### config.mk
export PLATFORM = ihp-sg13g2
export DESIGN_NAME = bcd_seg_scan
export DESIGN_NICKNAME = d
export VERILOG_FILES = /design/src/rtl/bcd_disp_pkg.sv /design/src/rtl/bcd_to_seg7.sv /design/src/rtl/bcd_seg_scan.sv
export SDC_FILE = /design/constraint.sdc
export NUM_CORES = 1
export LEC_CHECK = 0
export BUFFER_PORTS_ARGS = -buffer_cell sg13g2_buf_1
export CAP_MARGIN = 10
export CORE_ASPECT_RATIO = 0.6
export CORE_MARGIN = 24
export CORE_UTILIZATION = 31
export CTS_BUF_LIST = sg13g2_buf_8
export DETAILED_ROUTE_END_ITERATION = 10
export PLACE_DENSITY = 0.55
export SLEW_MARGIN = 20
export SYNTH_ARGS = -nofsm -noshare
export SYNTH_HDL_FRONTEND = slang
export SYNTH_HIERARCHICAL = 1
export SYNTH_SLANG_ARGS = --single-unit
### constraint.sdc
create_clock -name clk -period 3.3 [get_ports clk]
set_clock_uncertainty 0.05 [all_clocks]
set_input_delay 0.33 -clock clk [delete_from_list [all_inputs] [get_ports clk]]
set_output_delay 0.33 -clock clk [all_outputs]
set_load 0.005 [all_outputs]
### src/rtl/bcd_disp_pkg.sv
// Shared types and constants for the BCD 7-segment scan display: scan states,
// active-high segment patterns {g,f,e,d,c,b,a}, digit indices and small helpers.
package bcd_disp_pkg;

  typedef enum logic [1:0] {
    S_ONES = 2'd0,
    S_TENS = 2'd1,
    S_HUND = 2'd2
  } scan_state_t;

  localparam logic [6:0] SEG_0    = 7'h3F;
  localparam logic [6:0] SEG_1    = 7'h06;
  localparam logic [6:0] SEG_2    = 7'h5B;
  localparam logic [6:0] SEG_3    = 7'h4F;
  localparam logic [6:0] SEG_4    = 7'h66;
  localparam logic [6:0] SEG_5    = 7'h6D;
  localparam logic [6:0] SEG_6    = 7'h7D;
  localparam logic [6:0] SEG_7    = 7'h07;
  localparam logic [6:0] SEG_8    = 7'h7F;
  localparam logic [6:0] SEG_9    = 7'h6F;
  localparam logic [6:0] SEG_DASH = 7'h40;
  localparam logic [6:0] SEG_OFF  = 7'h00;

  localparam int DIG_ONES = 0;
  localparam int DIG_TENS = 1;
  localparam int DIG_HUND = 2;

  function automatic logic is_bcd(input logic [3:0] code);
    return (code <= 4'd9);
  endfunction

  // Active-low anode pattern that enables only the digit owned by a scan state.
  function automatic logic [2:0] anode_for(input scan_state_t st);
    logic [2:0] an_v;
    an_v = 3'b111;
    case (st)
      S_ONES:  an_v[DIG_ONES] = 1'b0;
      S_TENS:  an_v[DIG_TENS] = 1'b0;
      S_HUND:  an_v[DIG_HUND] = 1'b0;
      default: an_v = 3'b111;
    endcase
    return an_v;
  endfunction

endpackage

### src/rtl/bcd_to_seg7.sv
// Combinational 4-bit code to active-high 7-segment pattern {g..a};
// codes above 9 render as a dash. Output polarity is handled by the caller.
module bcd_to_seg7
  import bcd_disp_pkg::*;
(
  input  logic [3:0] i_code,
  output logic [6:0] o_seg
);

  // Code-to-pattern lookup.
  always_comb begin
    o_seg = SEG_DASH;
    case (i_code)
      4'd0:    o_seg = SEG_0;
      4'd1:    o_seg = SEG_1;
      4'd2:    o_seg = SEG_2;
      4'd3:    o_seg = SEG_3;
      4'd4:    o_seg = SEG_4;
      4'd5:    o_seg = SEG_5;
      4'd6:    o_seg = SEG_6;
      4'd7:    o_seg = SEG_7;
      4'd8:    o_seg = SEG_8;
      4'd9:    o_seg = SEG_9;
      default: o_seg = SEG_DASH;
    endcase
  end

endmodule

### src/rtl/bcd_seg_scan.sv
// Tear-free 3-digit multiplexed common-anode 7-segment driver with per-slot blanking.
// Optional macro LEADING_ZERO_BLANK_EN suppresses leading zeros on hundreds/tens.
module bcd_seg_scan
  import bcd_disp_pkg::*;
#(
  parameter int REFRESH_DIV    = 1000,
  parameter int BLANK_CYCLES   = 16,
  parameter int SEG_ACTIVE_LOW = 1
) (
  input  logic       clk,
  input  logic       rst_n,
  input  logic       bcd_valid,
  input  logic [3:0] bcd_ones,
  input  logic [3:0] bcd_tens,
  input  logic [3:0] bcd_hund,
  output logic [6:0] seg,
  output logic [2:0] an,
  output logic       frame_done,
  output logic       digit_err
);

  localparam int               CNT_W     = $clog2(REFRESH_DIV);
  localparam logic [CNT_W-1:0] CNT_MAX   = CNT_W'(REFRESH_DIV - 1);
  localparam logic [CNT_W-1:0] BLANK_END = CNT_W'(BLANK_CYCLES);
  localparam logic             SEG_INV   = (SEG_ACTIVE_LOW != 0);
  localparam logic [6:0]       SEG_IDLE  = SEG_INV ? ~SEG_OFF : SEG_OFF;

  scan_state_t      r_state;
  logic [CNT_W-1:0] r_cnt;
  logic [3:0]       r_disp_ones;
  logic [3:0]       r_disp_tens;
  logic [3:0]       r_disp_hund;
  logic [3:0]       r_pend_ones;
  logic [3:0]       r_pend_tens;
  logic [3:0]       r_pend_hund;
  logic             r_pend_flag;
  logic [6:0]       r_seg;
  logic [2:0]       r_an;
  logic             r_frame_done;
  logic             r_digit_err;

  logic [3:0]       w_digit;
  logic [6:0]       w_pat;
  logic             w_in_blank;
  logic             w_blank_lead;
  logic             w_frame_end;
  logic [6:0]       w_seg_next;
  logic [2:0]       w_an_next;
  logic             w_load_en;
  logic [3:0]       w_load_ones;
  logic [3:0]       w_load_tens;
  logic [3:0]       w_load_hund;
  logic             w_load_ok;
  logic             w_err_set;

  bcd_to_seg7 u_seg7 (
    .i_code (w_digit),
    .o_seg  (w_pat)
  );

  assign w_in_blank  = (r_cnt < BLANK_END);
  assign w_frame_end = (r_state == S_HUND) && (r_cnt == CNT_MAX);

  // Digit owned by the current slot, and whether it is a suppressed leading zero.
  always_comb begin
    w_digit      = r_disp_ones;
    w_blank_lead = 1'b0;
    case (r_state)
      S_ONES:  w_digit = r_disp_ones;
      S_TENS:  w_digit = r_disp_tens;
      S_HUND:  w_digit = r_disp_hund;
      default: w_digit = r_disp_ones;
    endcase
`ifdef LEADING_ZERO_BLANK_EN
    case (r_state)
      S_HUND:  w_blank_lead = (r_disp_hund == 4'd0);
      S_TENS:  w_blank_lead = (r_disp_hund == 4'd0) && (r_disp_tens == 4'd0);
      default: w_blank_lead = 1'b0;
    endcase
`else
    w_blank_lead = 1'b0;
`endif
  end

  // Next segment/anode values; the anode stays asserted for a suppressed zero.
  always_comb begin
    w_seg_next = SEG_IDLE;
    w_an_next  = 3'b111;
    if (w_in_blank) begin
      w_seg_next = SEG_IDLE;
      w_an_next  = 3'b111;
    end else begin
      w_an_next = anode_for(r_state);
      if (w_blank_lead) begin
        w_seg_next = SEG_IDLE;
      end else if (SEG_INV) begin
        w_seg_next = ~w_pat;
      end else begin
        w_seg_next = w_pat;
      end
    end
  end

  // Frame-end load source: a same-cycle strobe overrides the pending copy.
  always_comb begin
    w_load_en = w_frame_end && (bcd_valid || r_pend_flag);
    if (bcd_valid) begin
      w_load_ones = bcd_ones;
      w_load_tens = bcd_tens;
      w_load_hund = bcd_hund;
    end else begin
      w_load_ones = r_pend_ones;
      w_load_tens = r_pend_tens;
      w_load_hund = r_pend_hund;
    end
    w_load_ok = w_load_en && is_bcd(w_load_ones) && is_bcd(w_load_tens)
                && is_bcd(w_load_hund);
    w_err_set = (r_cnt == BLANK_END) && !is_bcd(w_digit);
  end

  // Scan FSM, slot counter and registered display outputs.
  always_ff @(posedge clk or negedge rst_n) begin
    if (!rst_n) begin
      r_state      <= S_ONES;
      r_cnt        <= '0;
      r_seg        <= SEG_IDLE;
      r_an         <= 3'b111;
      r_frame_done <= 1'b0;
    end else begin
      r_seg        <= w_seg_next;
      r_an         <= w_an_next;
      r_frame_done <= w_frame_end;
      if (r_cnt == CNT_MAX) begin
        r_cnt <= '0;
        case (r_state)
          S_ONES:  r_state <= S_TENS;
          S_TENS:  r_state <= S_HUND;
          S_HUND:  r_state <= S_ONES;
          default: r_state <= S_ONES;
        endcase
      end else begin
        r_cnt <= r_cnt + CNT_W'(1);
      end
    end
  end

  // Pending capture, frame-boundary display update and sticky digit error.
  always_ff @(posedge clk or negedge rst_n) begin
    if (!rst_n) begin
      r_pend_ones <= 4'd0;
      r_pend_tens <= 4'd0;
      r_pend_hund <= 4'd0;
      r_pend_flag <= 1'b0;
      r_disp_ones <= 4'd0;
      r_disp_tens <= 4'd0;
      r_disp_hund <= 4'd0;
      r_digit_err <= 1'b0;
    end else begin
      if (w_frame_end) begin
        if (w_load_en) begin
          r_disp_ones <= w_load_ones;
          r_disp_tens <= w_load_tens;
          r_disp_hund <= w_load_hund;
        end
        r_pend_flag <= 1'b0;
      end else if (bcd_valid) begin
        r_pend_ones <= bcd_ones;
        r_pend_tens <= bcd_tens;
        r_pend_hund <= bcd_hund;
        r_pend_flag <= 1'b1;
      end
      // A bad digit still on screen wins over a same-cycle clean reload.
      if (w_err_set) begin
        r_digit_err <= 1'b1;
      end else if (w_load_ok) begin
        r_digit_err <= 1'b0;
      end
    end
  end

  assign seg        = r_seg;
  assign an         = r_an;
  assign frame_done = r_frame_done;
  assign digit_err  = r_digit_err;

endmodule

### ihp-sg13g2_excerpts/config.mk
# Excerpt of ihp-sg13g2/config.mk
# The design's config.mk overrides what is set with ?=.
export DONT_USE_CELLS += \
sg13g2_lgcp_1 \
sg13g2_sighold \
sg13g2_slgcp_1 \
sg13g2_dfrbp_2
export IO_PLACER_V ?= Metal2
export IO_PLACER_H ?= Metal3
export CORE_MARGIN ?= 17.5
export PLACE_DENSITY ?= 0.65
export MIN_ROUTING_LAYER    ?= Metal2
export MAX_ROUTING_LAYER    ?= Metal5
### ihp-sg13g2_excerpts/tech.lef
# Excerpt of ihp-sg13g2/lef/sg13g2_tech.lef
LAYER Metal1
  TYPE ROUTING ;
  DIRECTION HORIZONTAL ;
  PITCH 0.42 ;
  WIDTH 0.16 ;
END Metal1
LAYER Metal2
  TYPE ROUTING ;
  DIRECTION VERTICAL ;
  PITCH 0.48 ;
  WIDTH 0.20 ;
END Metal2
LAYER Metal3
  TYPE ROUTING ;
  DIRECTION HORIZONTAL ;
  PITCH 0.42 ;
  WIDTH 0.20 ;
END Metal3
LAYER Metal4
  TYPE ROUTING ;
  DIRECTION VERTICAL ;
  PITCH 0.48 ;
  WIDTH 0.20 ;
END Metal4
LAYER Metal5
  TYPE ROUTING ;
  DIRECTION HORIZONTAL ;
  PITCH 0.42 ;
  WIDTH 0.20 ;
END Metal5
# Excerpt of ihp-sg13g2/lef/sg13g2_stdcell.lef
SITE CoreSite
  CLASS CORE ;
  SIZE 0.48 BY 3.78 ;
END CoreSite
### ihp-sg13g2_excerpts/setRC.tcl
# Excerpt of ihp-sg13g2/setRC.tcl
# Resistance in kohm and capacitance in pF, per um of wire. Final timing uses extracted values instead.
set_layer_rc -layer Metal2 -resistance 2.53519E-03 -capacitance 1.69121E-04
set_layer_rc -layer Metal3 -resistance 1.54329E-03 -capacitance 1.82832E-04
set_layer_rc -layer Metal4 -resistance 6.31424E-04 -capacitance 1.66454E-04
set_layer_rc -layer Metal5 -resistance 6.84051E-04 -capacitance 8.57431E-05
set_wire_rc -signal -resistance 2.07259E-03 -capacitance 1.73072E-04
set_wire_rc -clock -resistance 2.48603E-03 -capacitance 1.44812E-04
### ihp-sg13g2_excerpts/cells.lib
/* An excerpt, not the whole library; the values are those that the flow read. It holds, for a
   selection of cell families, the type with the most total area after synthesis (run 1). It also
   covers part of the worst setup path after synthesis (run 1). Delay tables are given for some arcs
   of that path. Other cells, attributes and tables are omitted. */
/* ihp-sg13g2/lib/sg13g2_stdcell_typ_1p20V_25C.lib */
library (sg13g2_stdcell_typ_1p20V_25C) {
  delay_model : table_lookup;
  capacitive_load_unit (1,pf);
  leakage_power_unit : "1pW";
  time_unit : "1ns";
  voltage_unit : "1V";
  nom_temperature : 25;
  nom_voltage : 1.2;
  operating_conditions (sg13g2_stdcell_typ_1p20V_25C) {
    process : 1;
    temperature : 25;
    voltage : 1.2;
  }
  lu_table_template (TIMING_DELAY_7x7ds1) {
    variable_1 : input_net_transition;
    variable_2 : total_output_net_capacitance;
  }
  cell (sg13g2_dfrbpq_1) {
    area : 48.9888;
    cell_leakage_power : 510.516;
    pin (Q) {
      direction : "output";
      function : "IQ";
      timing () {
        related_pin : "CLK";
        timing_sense : non_unate;
        timing_type : rising_edge;
        cell_rise (TIMING_DELAY_7x7ds1) {
          index_1 ("0.0186, 0.0966, 0.174, 0.3294, 0.6408, 1.263, 2.5074");
          index_2 ("0.001, 0.0234, 0.039, 0.0648, 0.108, 0.18, 0.3");
          values ( \
            "0.156312, 0.221556, 0.264872, 0.336742, 0.456284, 0.655461, 0.98727", \
            "0.193883, 0.259702, 0.303134, 0.374646, 0.494267, 0.693571, 1.02603", \
            "0.219552, 0.28525, 0.328671, 0.400172, 0.519756, 0.718981, 1.05283", \
            "0.258003, 0.323679, 0.367198, 0.438686, 0.558207, 0.75734, 1.0894", \
            "0.313349, 0.378983, 0.422406, 0.494019, 0.613563, 0.812697, 1.14462", \
            "0.389671, 0.455303, 0.498808, 0.570266, 0.689911, 0.889149, 1.22102", \
            "0.492522, 0.55849, 0.601935, 0.673454, 0.793027, 0.992345, 1.32417" \
          );
        }
      }
    }
    pin (CLK) {
      direction : "input";
      capacitance : 0.00276968;
    }
    pin (D) {
      direction : "input";
      capacitance : 0.00141962;
    }
    pin (RESET_B) {
      direction : "input";
      capacitance : 0.00508666;
    }
    ff (IQ,IQN) {
      clear : "RESET_B'";
      clocked_on : "CLK";
      next_state : "D";
    }
  }
  cell (sg13g2_mux2_1) {
    area : 18.144;
    cell_leakage_power : 246.339;
    pin (X) {
      direction : "output";
      function : "(!S*A0)+(S*A1)";
    }
    pin (A0) {
      direction : "input";
      capacitance : 0.00278055;
    }
    pin (A1) {
      direction : "input";
      capacitance : 0.00288461;
    }
    pin (S) {
      direction : "input";
      capacitance : 0.00505031;
    }
  }
  cell (sg13g2_nand2b_1) {
    area : 9.072;
    pin (Y) {
      direction : "output";
      function : "!(!A_N*B)";
      timing () {
        related_pin : "A_N";
        timing_sense : positive_unate;
        timing_type : combinational;
        cell_rise (TIMING_DELAY_7x7ds1) {
          index_1 ("0.0186, 0.0966, 0.174, 0.3294, 0.6408, 1.263, 2.5074");
          index_2 ("0.001, 0.0234, 0.039, 0.0648, 0.108, 0.18, 0.3");
          values ( \
            "0.0520899, 0.117563, 0.161084, 0.23316, 0.35317, 0.5536, 0.887144", \
            "0.0854411, 0.151485, 0.195193, 0.267197, 0.387421, 0.587662, 0.921631", \
            "0.106475, 0.173123, 0.216762, 0.288729, 0.409, 0.609352, 0.943071", \
            "0.136113, 0.205001, 0.248552, 0.320037, 0.440378, 0.640785, 0.97438", \
            "0.176159, 0.251246, 0.294552, 0.365985, 0.48575, 0.68581, 1.01954", \
            "0.230913, 0.318409, 0.361631, 0.432675, 0.552261, 0.75204, 1.08467", \
            "0.301708, 0.409804, 0.456663, 0.529058, 0.649462, 0.848381, 1.18183" \
          );
        }
      }
    }
    pin (A_N) {
      direction : "input";
      capacitance : 0.00224218;
    }
    pin (B) {
      direction : "input";
      capacitance : 0.00302537;
    }
  }
  cell (sg13g2_o21ai_1) {
    area : 9.072;
    cell_leakage_power : 126.64;
    pin (Y) {
      direction : "output";
      function : "!((A1+A2)*B1)";
    }
    pin (A1) {
      direction : "input";
      capacitance : 0.00337155;
    }
    pin (A2) {
      direction : "input";
      capacitance : 0.0033406;
    }
    pin (B1) {
      direction : "input";
      capacitance : 0.00320963;
    }
  }
}
# Word-level counts from Yosys, hierarchy flattened
# Memory sizes are Yosys's and may differ from the RTL's.
# Index checks and enable logic that the tools add are counted.
# classes
mux,15
shift,0
add_sub_neg,1
n_bitwise,1
n_reduce_logical,12
eq_ne,4
multipliers,0
n_lt_le_gt_ge,5
div_mod_pow,0
# ops
op,count
4-bit <= comparator (second input constant),4
4-bit 2-to-1 mux,3
10-bit by 1-bit adder with 10-bit output (second input constant),1
10-bit == test (second input constant),1
10-bit by 5-bit == test with 1-bit output (second input constant),1
10-bit by 5-bit < comparator with 1-bit output (second input constant),1
10-bit 2-to-1 mux,1
4-bit case mux with 2 select lines,1
1-bit 2-to-1 mux,7
7-bit 2-to-1 mux,1
7-bit NOT,1
1-bit logical AND,6
2-bit case mux with 2 select lines,1
2-bit nonzero test,2
3-bit 2-to-1 mux,1
2-bit by 1-bit == test with 1-bit output (second input constant),1
2-bit == test (second input constant),1
2-bit logical NOT,1
2-bit AND reduction,1
1-bit logical NOT,1
1-bit logical OR,1
# word_totals
elab_cells,52
latch_bits,0
out_inout_bits,12
rom_bits,112
in_bits,15
n_memories,1
register_bits,49
ram_bits,0
# mem_list
name,depth,word_bits,rd,rd_ports_with_merged_regs,write_ports,line,rtl
(no name shown),16,7,1,0,0,bcd_to_seg7.sv:13,case (i_code)

# Depth between registers and ports, before layout
# Gate-level depths: netlist (run 1).
# logic_depth
ltp_word,8
depth_mapped,9
depth_no_buf,7

# Cells and area by module
# The synthesis (run 1) kept the hierarchy.
# modules_own_cells
mod,seq_area_each_um2,cells_per_inst,n_inst,area_per_inst_um2
bcd_seg_scan,2400.5,194,1,4067.9
bcd_to_seg7,0.0,21,1,194.1

# Worst setup path after synthesis (run 1)
# OpenSTA, ideal clock, no wires.
# synth_path
path_type,reg-to-reg
startpoint,register r_cnt[0]
endpoint,register r_pend_hund[2]
arrival_ns,1.259
path_buffers,1
period_less_slack_ns,1.431
path_stages_with_launch,7
setup_time_ns,0.122
slack_ns,1.869
path_cell_list,dfrbpq_1 > nand3_1 > nor4_2 > and2_1 > nand2b_1 > buf_4 > mux2_1
# synth_between
elab_chain_len,2
# synth_lines
element,line,rtl
from (decl),bcd_seg_scan.sv:29,logic [CNT_W-1:0] r_cnt;
from (signal assigned),bcd_seg_scan.sv:142,r_cnt <= r_cnt + CNT_W'(1);
10-bit == test,bcd_seg_scan.sv:62,assign w_frame_end = (r_state == S_HUND) && (r_cnt == CNT_MAX);
1-bit logical AND,bcd_seg_scan.sv:62,
named net w_frame_end,bcd_seg_scan.sv:46,logic w_frame_end;
to (signal assigned),bcd_seg_scan.sv:169,r_pend_hund <= bcd_hund;
to (decl),bcd_seg_scan.sv:35,logic [3:0] r_pend_hund;
# The timed path passes the listed nets, and every way through them passes these cells.
# A chain may end at the register's enable or synchronous reset.

# Worst setup path after layout (run 1)
# layout_path
startpoint,register r_cnt[6]
endpoint,register r_pend_hund[1]
# Same word-level chain as after synthesis.

# Cells and area after synthesis (run 1), for the excerpt's cell types
# synth_cell_usage
cell,count,total_area_um2
dfrbpq_1,49,2400.5
mux2_1,40,725.8
o21ai_1,20,181.4
nand2b_1,9,81.6
types not in the excerpt (20),97,872.7
total,215,4262.0

# Cell delays on the worst setup path before layout (run 1)
# OpenSTA, ideal clock, no wires.
# synth_launch
path_type,reg-to-reg
launch_clock_arrival_ns,0.0000
# synth_arcs
cell,pins,edge_in_out,input_slew_ns,load_cap_pF,arc_delay_ns
dfrbpq_1,CLK to Q,rise to rise,0.0000,0.0204,0.2038
nand3_1,A to Y,rise to fall,0.0917,0.0138,0.1520
nor4_2,B to Y,fall to rise,0.1426,0.0310,0.3242
and2_1,B to X,rise to rise,0.3226,0.0067,0.1705
nand2b_1,A_N to Y,rise to rise,0.0479,0.0140,0.1029
buf_4,A to X,rise to rise,0.0799,0.0510,0.1449
mux2_1,S to X,rise to fall,0.0680,0.0014,0.1610
# synth_path_end
arrival_ns,1.2594
required_time_ns,3.1282
slack_ns,1.8688

==> results of run 1 <==
synthesized netlist by cell type, drive strengths merged:
library cell	number	share of area, %
buf	8	1.7
nor3	4	0.85
or2	2	0.47
nor2b	11	2.3
dfrbpq	49	56
inv	17	2.2
nor2	15	2.6
nand3	7	1.5
nor4	4	1.3
and2	5	1.1
xor2	4	1.4
nand4	6	1.5
a221oi	1	0.34
a22oi	1	0.25
o21ai	20	4.3
a21oi	5	1.1
a21o	1	0.30
nand2b	9	1.9
nand2	2	0.34
xnor2	4	1.4
mux2	40	17
cells in the final DEF, fill, tap and decap left out, types with 5 or more instances in the layout:
master           count
sg13g2_nor2b_1      11
sg13g2_buf_1        43
sg13g2_and2_1        5
sg13g2_dfrbpq_1     49
sg13g2_nand4_1       6
sg13g2_buf_8         9
sg13g2_mux2_1       40
sg13g2_a21oi_1       5
sg13g2_o21ai_1      20
sg13g2_nand3_1       7
sg13g2_nand2b_1      9
sg13g2_nor2_1       15
sg13g2_inv_1        24
through the flow:
stage | util, % | cells | instance area [sq um]
CTS | 36.1 | 266 | 4750
global placement | 34.2 | 250 | 4500
finish | 36.1 | 266 | 4750
global route | 36.1 | 266 | 4750
floorplan | - | 215 | 4260
detailed placement | 34.2 | 250 | 4500
registers in the layout, summed over array words and instances (netlist names):
signal	flops
an	3
digit_err	1
frame_done	1
r_cnt	10
r_disp_hund	4
r_disp_ones	4
r_disp_tens	4
r_pend_flag	1
r_pend_hund	4
r_pend_ones	4
r_pend_tens	4
r_state	2
seg	7
layout make-up:
type / count / area (sq um) / area share, %
inverter: 17 / 92.5 / 1.95
multi-input combinational: 141 / 1700 / 35.7
clock inverter: 7 / 38.1 / 0.802
clock buffer: 9 / 212 / 4.47
timing repair buffer: 43 / 312 / 6.57
sequential: 49 / 2400 / 50.5
worst paths after layout:
check,startpoint,cells past startpoint,endpoint
worst max-delay path,r_cnt[6]$_DFF_PN0_,7,r_pend_hund[1]$_DFFE_PN0N_
worst min-delay path,r_cnt[4]$_DFF_PN0_,1,r_cnt[4]$_DFF_PN0_
worst max register to register,r_cnt[6]$_DFF_PN0_,7,r_pend_hund[1]$_DFFE_PN0N_
worst min register to register,r_cnt[4]$_DFF_PN0_,1,r_cnt[4]$_DFF_PN0_
max in group asynchronous,rst_n,4,r_disp_ones[2]$_DFFE_PN0P_
min in group asynchronous,rst_n,1,r_cnt[7]$_DFF_PN0_
power by group:
group / switching [mW] / internal (mW)
sequential: 0.00622 / 0.795
combinational: 0.0222 / 0.0232
clock: 0.148 / 0.207
total: 0.176 / 1.03
per-layer routing:
| metal | global-route usage (%) | part of all wire [%] |
|---|---|---|
| Metal4 | 0 | 0.30 |
| Metal3 | 7.50 | 57 |
| Metal5 | 0 | 0 |
| Metal2 | 6.65 | 42 |
kinds of logic after synthesis:
group	Yosys count	share of synthesized area (%)
flops	49	56.3
buf+inv	25	3.87
compound gates	28	6.21
simple gates	65	13.8
mux	40	17.0
xor+xnor	8	2.72
==> out/results.txt, run 1 <==
The fraction of final layout cells with drive strength greater than 1 is 4.14%. Yosys printed 4 warnings. The final routed wire length divided by cell count is 26.6 um.

At the end of routability-driven placement, the weighted congestion stood at 0.504. The setup total negative slack is 0 ns, and the max-slew headroom at the worst pin is 87.7%. For this block, the via count after detailed routing is 1578.

Row generation in the floorplan step produced 23 rows. TritonCTS built the clock tree. The count of buffer and inverter cells on the critical path is 2. The tools report the post-synthesis sequential area ratio as 56.3%. The critical path's largest stage delay came out at 0.24 ns. CTS saw 49 sinks. Area inside the core boundary: 13100 sq um.

The clock edge transition at the registers on the reported setup and hold paths is 0.03 ns, and the number of design rule violations left after detail routing is 0. Setup slack closes at 1.47 ns. Measured along the x axis, the die boundary spans 199 um. Averaged over all synthesized cells, the footprint is 19.8 sq um. The flow ran to the end, and the final reports show no timing, DRC or antenna violations. The worst hold slack was 0.253 ns; the number of nets with antenna violations after routing was 0. The routed length on Metal3 is 4040 um, and the slew of the pin with the lowest slew margin is 0.309 ns. In this run the count of I/O pins placed on the die edge is 27. For the number of buffers created by CTS, the log shows 9. The number of storage elements in the synthesis netlist is 49.

Among all stages on the critical path, the largest delay is contributed by sg13g2_dfrbpq_1. The path class of the tightest hold or removal check is reg -> reg. The area overhead of the layout relative to synthesis works out to 11.5%. The critical path in this run is classified as reg -> reg.

The number of max-fanout violations in the final report was 0. The worst setup path is launched from a flop. The H-tree level count was 3; the number of well taps was 0.

For this run, the top clock speed supported by timing is 545 MHz. In the synthesized netlist, the number of instances is 215. The number of optimization iterations in the first detailed-route pass came out at 4.

The global route total overflow is 0, and the reg-to-reg setup timing slack is 1.47 ns. Detail-routed via count per cell: 5.93. The total power consumption of the routed design was 1.20 mW. In this run the static leakage power is 546 nW. The clock reaches the later pin of the worst-skew pair after 0.18 ns.

Summing every instance area after synthesis gives 4260 sq um. The via count of the first global-routing pass is 1750. The worst ir drop on vdd came out at 2.91 mV. Data arrives at the worst endpoint at 1.84 ns. At the end of the flow, the number of nets in the layout was 276. The count of filler cells inserted in the layout was 838. The run gives 0 as the total inserted antenna cells.

The category of the worst setup path capture point is a flop. The HPWL after detailed placement is 5660 um. The cell family contributing the most delay on the critical path is simple AND/OR/NAND/NOR gates.

In this run the post-CTS setup repair buffer count came out at 0. The tools report the clock tree root driver cell as sg13g2_buf_8. In this run, post-CTS repair resized a total of 0 instances.

Synthesis produced a netlist with a net count of 230. Counting I/O delays and the setup requirement, the final critical path takes 1.83 ns. After detailed routing, the wire length on Metal2 is 3000 um. The initial cell density of the core came out at 32.4%. Wire segments on Metal4 add up to 21 um in the final route. The largest fanout of any net on the critical path is 7.

The global-route wire length before repair was 11000 um; the cell area power density was 253 nW/um^2. At the placement stage, the worst setup path has a slack of 1.44 ns. From bottom edge to top edge, the die measures 139 um. The signal on the critical path passes through nand4_1 -> nor4_2 -> buf_1 -> and2_1 -> nand2b_1 -> buf_1 -> mux2_1. Entering global routing, the biggest net connects 9 pins. Setup repair after global routing left no endpoint under its margin. The synthesized netlist contains 24 unique library cells. The clock passes through at most 2 buffers. The count of buffers added on input and output ports is 26. The number of failing hold endpoints at the final stage was 0. The final-report setup violation count is 0, and the share of the cycle needed by the critical path after routing is 55.6%.

Number of pins with negative max-slew slack in the final report: 0. The total wire length after detailed routing was 7070 um. The required time at the endpoint of the critical path came out at 3.30 ns.

The number of maximum-capacitance violations was 0; the full die area was 27700 sq um. For the overall fraction of global-route tracks in use, the log shows 3.58%. The number of antenna violations at the first check in global routing was 0; the DRC violation total after the first TritonRoute iteration was 61.

The count of hold buffers inserted by post-cts repair is 0. The most frequent cell on the critical path is sg13g2_buf_1.
No activity file was read; power rests on OpenSTA's default activity.
==> inputs of run 2 (changes only) <==
==> constraint.sdc (replaced) <==
create_clock -name clk -period 1.7 [get_ports clk]
set_clock_uncertainty 0.05 [all_clocks]
set_input_delay 0.17 -clock clk [delete_from_list [all_inputs] [get_ports clk]]
set_output_delay 0.17 -clock clk [all_outputs]
set_load 0.005 [all_outputs]
==> out/results.txt, run 2 (synthesized netlist as in run 1, its figures left out) <==
The routed layout has 1620 vias. For the final routed database, the setup TNS stands at 0 ns. At the pin with the least slew margin, the transition time is 0.317 ns. The die is 199 um wide. The number of nets with antenna violations after routing was 0.

The first global-routing pass estimated 11100 um of wire. STA puts the critical path data required time at 1.71 ns. In the final design database the tool counted 279 nets. For the post-layout instance area, the log shows 4800 sq um. For this design, the CTS-stage hold fixing added 0 buffers. The tree built by TritonCTS fans out to 49 sinks. Most common cell after layout, fill and taps aside: sg13g2_dfrbpq_1. The tools report the initial cell density of the core as 32.4%. The max-slew headroom at the worst pin was 87.4%. Derived from the worst setup path, the maximum achievable clock frequency is 684 MHz. TritonCTS built the clock tree.

The clock tree synthesis step divided the H-tree into 3 levels. The die is 139 um tall. The register with the most flip-flops in the layout has 10 of them. The fraction of power spent switching nets works out to 15.2%. For this block, the initial DRC count from the detailed router was 43. The tools report the category of the worst setup path capture point as a flop. The final-report setup violation count is 0.

Largest fanout of any net on the critical path: 7. The number of resized instances in the post-cts repair step was 0; the number of pins with negative max-slew slack in the final report was 0. In this run the power density over the cells is 489 nW/um^2. The via count of the first global-routing pass was 1772; the total power consumption of the routed design was 2.35 mW. The full die area is 27700 sq um.

The worst setup path is launched from a flop. The tree is rooted in a sg13g2_buf_8. The largest single stage delay on the critical path is 0.24 ns. Internal power comes to 1.99 mW. The number of antenna violations at the first check in global routing came out at 0. Global routing used 3.63% of the available tracks across all layers. Data arrives at the worst endpoint at 1.47 ns.

The number of buffers added on ports was 26; the maximum number of pins on one net before global-route repair was 9. After clock tree synthesis, the clock-pin slew on the worst setup and hold paths is 0.03 ns. The run finished with clean final reports. The detail-routed via count per cell works out to 6.02. Setup repair after global routing left no endpoint under its margin.

For this design the total switching power over the nets is 0.357 mW. The number of buffers created by CTS is 9. The portion of total power attributed to the clock network is 29.9%, and the final routed wire length divided by cell count is 26.4 um.

After detailed routing, the number of remaining DRC violations is 0. After floorplanning, the core was sized to cover 13100 sq um. Tap insertion was completed with 0 tapcells. The fraction of final layout cells with drive strength greater than 1 was 5.20%. The critical path in this run is classified as reg -> reg. IR analysis of the VDD net gives a maximum drop of 2.33 mV.

The congestion estimate from routability-driven global placement came to 0.506. The largest individual stage delay along the critical path comes from the cell sg13g2_dfrbpq_1. For this block, the routed nets add up to 7100 um of wire. Combinational logic is responsible for 3.9% of the overall power. The top cell types in the final layout, fill and taps aside, are 49 x sg13g2_dfrbpq_1, 43 x sg13g2_buf_1, 40 x sg13g2_mux2_1. The share of the cycle needed by the critical path after routing is 86.0%. Registers are responsible for 66.2% of the overall power. The number of maximum-capacitance violations was 0; the number of optimization iterations in the first detailed-route pass was 3. The tools report the number of top-level pins as 27. The run gives 542 nW as the leakage power. For this run the aggregate overflow at the end of global routing stands at 0. The tools report the number of buffers inserted by post-CTS setup repair as 0.

The clock reaches the later pin of the worst-skew pair after 0.18 ns. Compared with the post-synthesis result, the final layout area differs by 12.7%. The run gives 0 as the number of max-fanout violations in the final report.

Traced cell by cell, the critical path runs through nand3_1 -> nor4_2 -> and2_1 -> nand2b_1 -> buf_4 -> mux2_1. The worst path needs 1.46 ns of the cycle, external delays included. Row generation in the floorplan step produced 23 rows.

Counting along the longest clock path gives a buffer depth of 2. In this run the worst hold path is classified as in -> reg. Ranked by flip-flop count, first place goes to r_cnt. Number of failing hold endpoints at the final stage: 0.

The total inserted antenna cells came out at 0. Detailed placement ended at an HPWL of 5620 um. For the cell area after placement, the log shows 4550 sq um.
==> run 2: cell count changes in the layout (fill, tap and decap cells not counted) <==
cell,change
sg13g2_buf_8,+1
sg13g2_buf_4,+2
==> run 2: metal layers <==
metal,up-vias,GRT usage (%),wire length (um)
Metal1,878,-,-
Metal2,738,6.27,2880
Metal3,4,7.99,4210
Metal4,0,0,14
Metal5,-,0,0
==> run 2: layout make-up <==
cell class / count / area, sq um
clock inverters: 7 / 38.1
clock buffers: 9 / 212
fillers: 846 / 8340
repair buffers: 46 / 365
multi-input cells: 141 / 1700
inverters: 17 / 92.5
flip-flops and latches: 49 / 2400
==> run 2: final timing paths <==
kind	startpoint	to	slack [ns]	depth (start not counted)
max in group asynchronous	rst_n	an[0]$_DFF_PN1_	0.90	3
worst max-delay path	r_cnt[0]$_DFF_PN0_	r_pend_hund[1]$_DFFE_PN0N_	0.24	6
min in group asynchronous	rst_n	r_disp_hund[3]$_DFFE_PN0P_	0.26	1
worst min-delay path	bcd_hund[0]	r_pend_hund[0]$_DFFE_PN0N_	0.15	2
worst max register to register	r_cnt[0]$_DFF_PN0_	r_pend_hund[1]$_DFFE_PN0N_	0.24	6
worst min register to register	r_cnt[2]$_DFF_PN0_	r_cnt[2]$_DFF_PN0_	0.26	1
==> run 2: per-stage QoR <==
stage                     std cells  setup slack [ns]  hold WS (ns)  util [%]
after floorplan                 215             0.269         0.217         -
after global placement          253             0.272         0.245      34.6
after detailed placement        253             0.229         0.248      34.6
after CTS                       269             0.228         0.146      36.5
after global routing            269             0.103         0.150      36.5
final                           269             0.239         0.151      36.5
==> run 2: power groups by stage <==
stage / Combinational (mW) / Clock, mW / Sequential, mW
2_1_floorplan: 0.0510 / 0 / 1.57
3_3_place_gp: 0.0920 / 0 / 1.57
3_5_place_dp: 0.0926 / 0 / 1.57
4_1_cts: 0.0928 / 0.715 / 1.56
5_1_grt: 0.101 / 0.764 / 1.56
6_report: 0.0916 / 0.702 / 1.56
==> run 2: worst max-delay path: cells and delay by family, from the launching register on <==
family / cells / cell delay [ns]
muxes: 1 / 0.17
and+or+nand+nor: 4 / 0.69
buffers and inverters: 1 / 0.19
DFF: 1 / 0.24
==> inputs of run 3 (changes only) <==
--- a/config.mk
+++ b/config.mk
@@ -5,6 +5,7 @@
 export SDC_FILE = /design/constraint.sdc
 export NUM_CORES = 1
 export LEC_CHECK = 0
+export ABC_AREA = 1
 export BUFFER_PORTS_ARGS = -buffer_cell sg13g2_buf_1
 export CAP_MARGIN = 10
 export CORE_ASPECT_RATIO = 0.6
==> out/results.txt, run 3 <==
The flow ran to the end, and the final reports show no timing, DRC or antenna violations. The count of nets left with antenna violations once routing finished came out at 0. In this run the clock root is driven by a sg13g2_buf_8.

Detailed routing placed a total of 14 um of wire on Metal4. The area inside the core boundary came out at 13200 sq um. STA classifies the critical path endpoint as a flop. After detailed routing, the average wire length per cell comes to 21.4 um. The run gives 0 as the count of hold buffers inserted by post-cts repair. Among the stages of the critical path, the cell type that occurs most often is sg13g2_nand2_1. Wires add up to 7160 um. In the finished design, the share of the clock period the worst path needs comes to 81.4%. The tools report the maximum number of pins on one net before global-route repair as 9. The leakage power was 541 nW.

The tools report the number of distinct library cells after synthesis as 25. Multiplexer cells account for 0% of the synthesized area. Measured in cells, the most critical reg-to-reg path has a length of 12. The placement row count came out at 23.

The number of design rule violations left after detail routing came out at 0. Of the total synthesized cell area, the portion taken by AND, OR, NAND and NOR gates is 24.1%. The number of gates resized after CTS was 0. The cell area power density is 509 nW/um^2, and the number of vias in the routed layout is 1849. Initial cell density of the core: 32.7%. The type of the most critical hold path was reg -> reg. Measured along the y axis, the die boundary spans 139 um. TritonCTS built the clock tree. The H-tree level count is 3. The share of synthesized area in the top cell type comes to 55.5%. Across all register-to-register paths, the minimum setup slack is 0.32 ns.

The repair_antennas step left the layout with diodes totalling 0. Summing the sequential cell areas from Yosys gives 55.5% of the chip area. The wire-length estimate of the detail-placed layout is 5580 um. In this run, the number of DRC markers left after iteration 0 of detailed routing was 84. Number of optimization iterations in the first detailed-route pass: 4. Largest fanout of any net on the critical path: 7.

The tools report the number of pins with negative max-slew slack in the final report as 0. The startpoint of the worst register-to-register path is r_state[0]$_DFFE_PN0P_. The floorplan step defined a die boundary enclosing 28000 sq um. The tools report the max-slew headroom at the worst pin as 89.8%. By area, the combinational part of the netlist is dominated by simple AND/OR/NAND/NOR gates. Summed instance area of the synthesized netlist: 4320 sq um.

The average instance in the mapped netlist occupies 15.3 sq um. The insertion delay to the later sink of the worst-skew pair is 0.17 ns. The number of maximum-capacitance violations was 0; the final-report setup violation count was 0.

The first global-routing pass estimated 11700 um of wire. Summing the areas of all xor and xnor instances in the mapped netlist gives 1.68% of the synthesized area. Summing the areas of all compound-gate instances in the mapped netlist gives 9.40% of the synthesized area. Dividing the detail-routed via count by the number of cells gives 5.52. The longest clock path from root to sink contains 2 buffers. After detailed routing, the wire length on Metal2 is 3250 um. The data arrival time of the worst path is 1.38 ns, and the floorplan die width is 200 um.

The library cell contributing the largest single delay on the critical path was sg13g2_dfrbpq_1. The post-route netlist has 7.46% of its cells at a drive strength greater than 1. The number of buffers inserted by post-CTS setup repair is 0. The most used flip-flop cell after synthesis is sg13g2_dfrbpq_1. The worst path needs 1.38 ns of the cycle, external delays included. Clock edge transition at the registers on the reported setup and hold paths: 0.03 ns. Global routing used 3.64% of the available tracks across all layers.

The worst hold path terminates at r_cnt[0]$_DFF_PN0_. The number of antenna violations at the first check in global routing was 0. Counting every sink on the clock net gives 49. The run gives 2035 as the via count of the first global-routing pass. The fmax is 723 MHz, and the slew of the pin with the lowest slew margin is 0.256 ns. The most common cell after layout, fill and taps aside was sg13g2_nand2_1.

Critical path class: reg -> reg. The tools report the source of the worst hold timing path as r_cnt[0]$_DFF_PN0_. The tools report the kind of launch point of the worst setup path as a flop. After the last flow step, the layout net total stands at 345. 27 I/O pins were placed. Routed length on Metal3: 3870 um.

The critical path goes through inv_1 -> nand2_1 -> nand2_1 -> inv_1 -> nand2_1 -> nand2_1 -> nor2_1 -> inv_1 -> nand2_1 -> inv_2 -> a21oi_1 -> nor2b_1. Ranked by flip-flop count, first place goes to r_cnt. Signal routing reaches up to Metal5.

sg13g2_dfrbpq_1 takes more of the synthesized area than any other cell. The worst register-to-register path ends at seg[5]$_DFF_PN1_. The number of max-fanout violations in the final report is 0, and the number of buffers added on ports is 26. The flip-flop count of the largest register after layout was 10. Buffers inserted during clock tree synthesis total 9. The run gives 0 as the number of failing hold endpoints at the final stage.

The required time at the endpoint of the critical path is 1.70 ns. The number of storage elements in the synthesis netlist came out at 49. The critical path's largest stage delay is 0.19 ns, and the number of nets produced by synthesis is 298. The worst ir drop on vdd was 3.11 mV; the count of yosys warnings during synthesis was 4. The run gives 283 as the cell count after synthesis. The cell depth of the worst min-delay path was 1. Counting instances in the post-synthesis netlist gives the leading cell types as 68 x sg13g2_nand2_1, 49 x sg13g2_dfrbpq_1, 45 x sg13g2_inv_1. The run gives 0.476 as the global placement routability congestion.

The top cell types in the final layout, fill and taps aside, are 68 x sg13g2_nand2_1, 52 x sg13g2_inv_1, 49 x sg13g2_dfrbpq_1. After global routing the overflow that remains totals 0. The most common cell in the synthesized netlist is sg13g2_nand2_1. From synthesis to final layout, the design area changed by 10.5%. Setup repair after global routing left no endpoint under its margin. The number of well taps came out at 0. Ranked by total cell area, the synthesized netlist is headed by sg13g2_dfrbpq_1 56%, sg13g2_nand2_1 11%, sg13g2_o21ai_1 7.6%. Measured on the finished design, the core utilization comes to 36.1%.

Summed over all failing endpoints, the final setup total negative slack is 0 ns.
## run 3: worst max path at each step
stage	from	endpoint	slack, ns
after global routing	r_state[0]$_DFFE_PN0P_	seg[5]$_DFF_PN1_	0.12
after floorplan	r_state[0]$_DFFE_PN0P_	seg[5]$_DFF_PN1_	0.50
after global placement	r_cnt[0]$_DFF_PN0_	r_disp_tens[0]$_DFFE_PN0P_	0.35
after CTS	r_state[0]$_DFFE_PN0P_	seg[2]$_DFF_PN1_	0.32
after detailed placement	r_state[0]$_DFFE_PN0P_	seg[2]$_DFF_PN1_	0.32
final	r_state[0]$_DFFE_PN0P_	seg[5]$_DFF_PN1_	0.32
## run 3: critical path, delay by kind of cell (launching register included)
kind	cells	cell delay (ns)
buffers and inverters	4	0.23
flip-flops	1	0.19
AO/OA/AOI/OAI	1	0.06
AND/OR/NAND/NOR	7	0.73
## run 3: metrics by stage
step	worst slack, ns	hold slack (ns)	power, mW	cells	area, sq um
detailed placement	0.324	0.209	1.75	319	4530
floorplan	0.503	0.196	1.70	283	4320
CTS	0.320	0.217	2.45	335	4780
finish	0.316	0.218	2.43	335	4780
global placement	0.347	0.209	1.75	319	4530
global route	0.121	0.240	2.52	335	4780
## run 3: final cells by class
| cell class | count | area [sq um] |
|---|---|---|
| multi-input combinational | 177 | 1520 |
| fill | 888 | 8450 |
| sequential | 49 | 2400 |
| clock inverter | 7 | 38.1 |
| timing repair buffer | 44 | 321 |
| clock buffer | 9 | 212 |
| inverter | 49 | 281 |
## run 3: report_power, final
group	switching (mW)	internal (mW)
Sequential	0.0127	1.58
Clock	0.291	0.402
Combinational	0.0858	0.0546
Total	0.389	2.04
## run 3: kinds of logic after synthesis
kind of cell    after synthesis
compound gates               43
simple gates                129
flops                        49
buf+inv                      57
xor+xnor                      5
## run 3: per-layer routing
metal	global-route usage, %	vias to the layer above
Metal2	7.41	826
Metal1	-	1012
Metal3	7.14	8
Metal4	0	3
Metal5	0	-
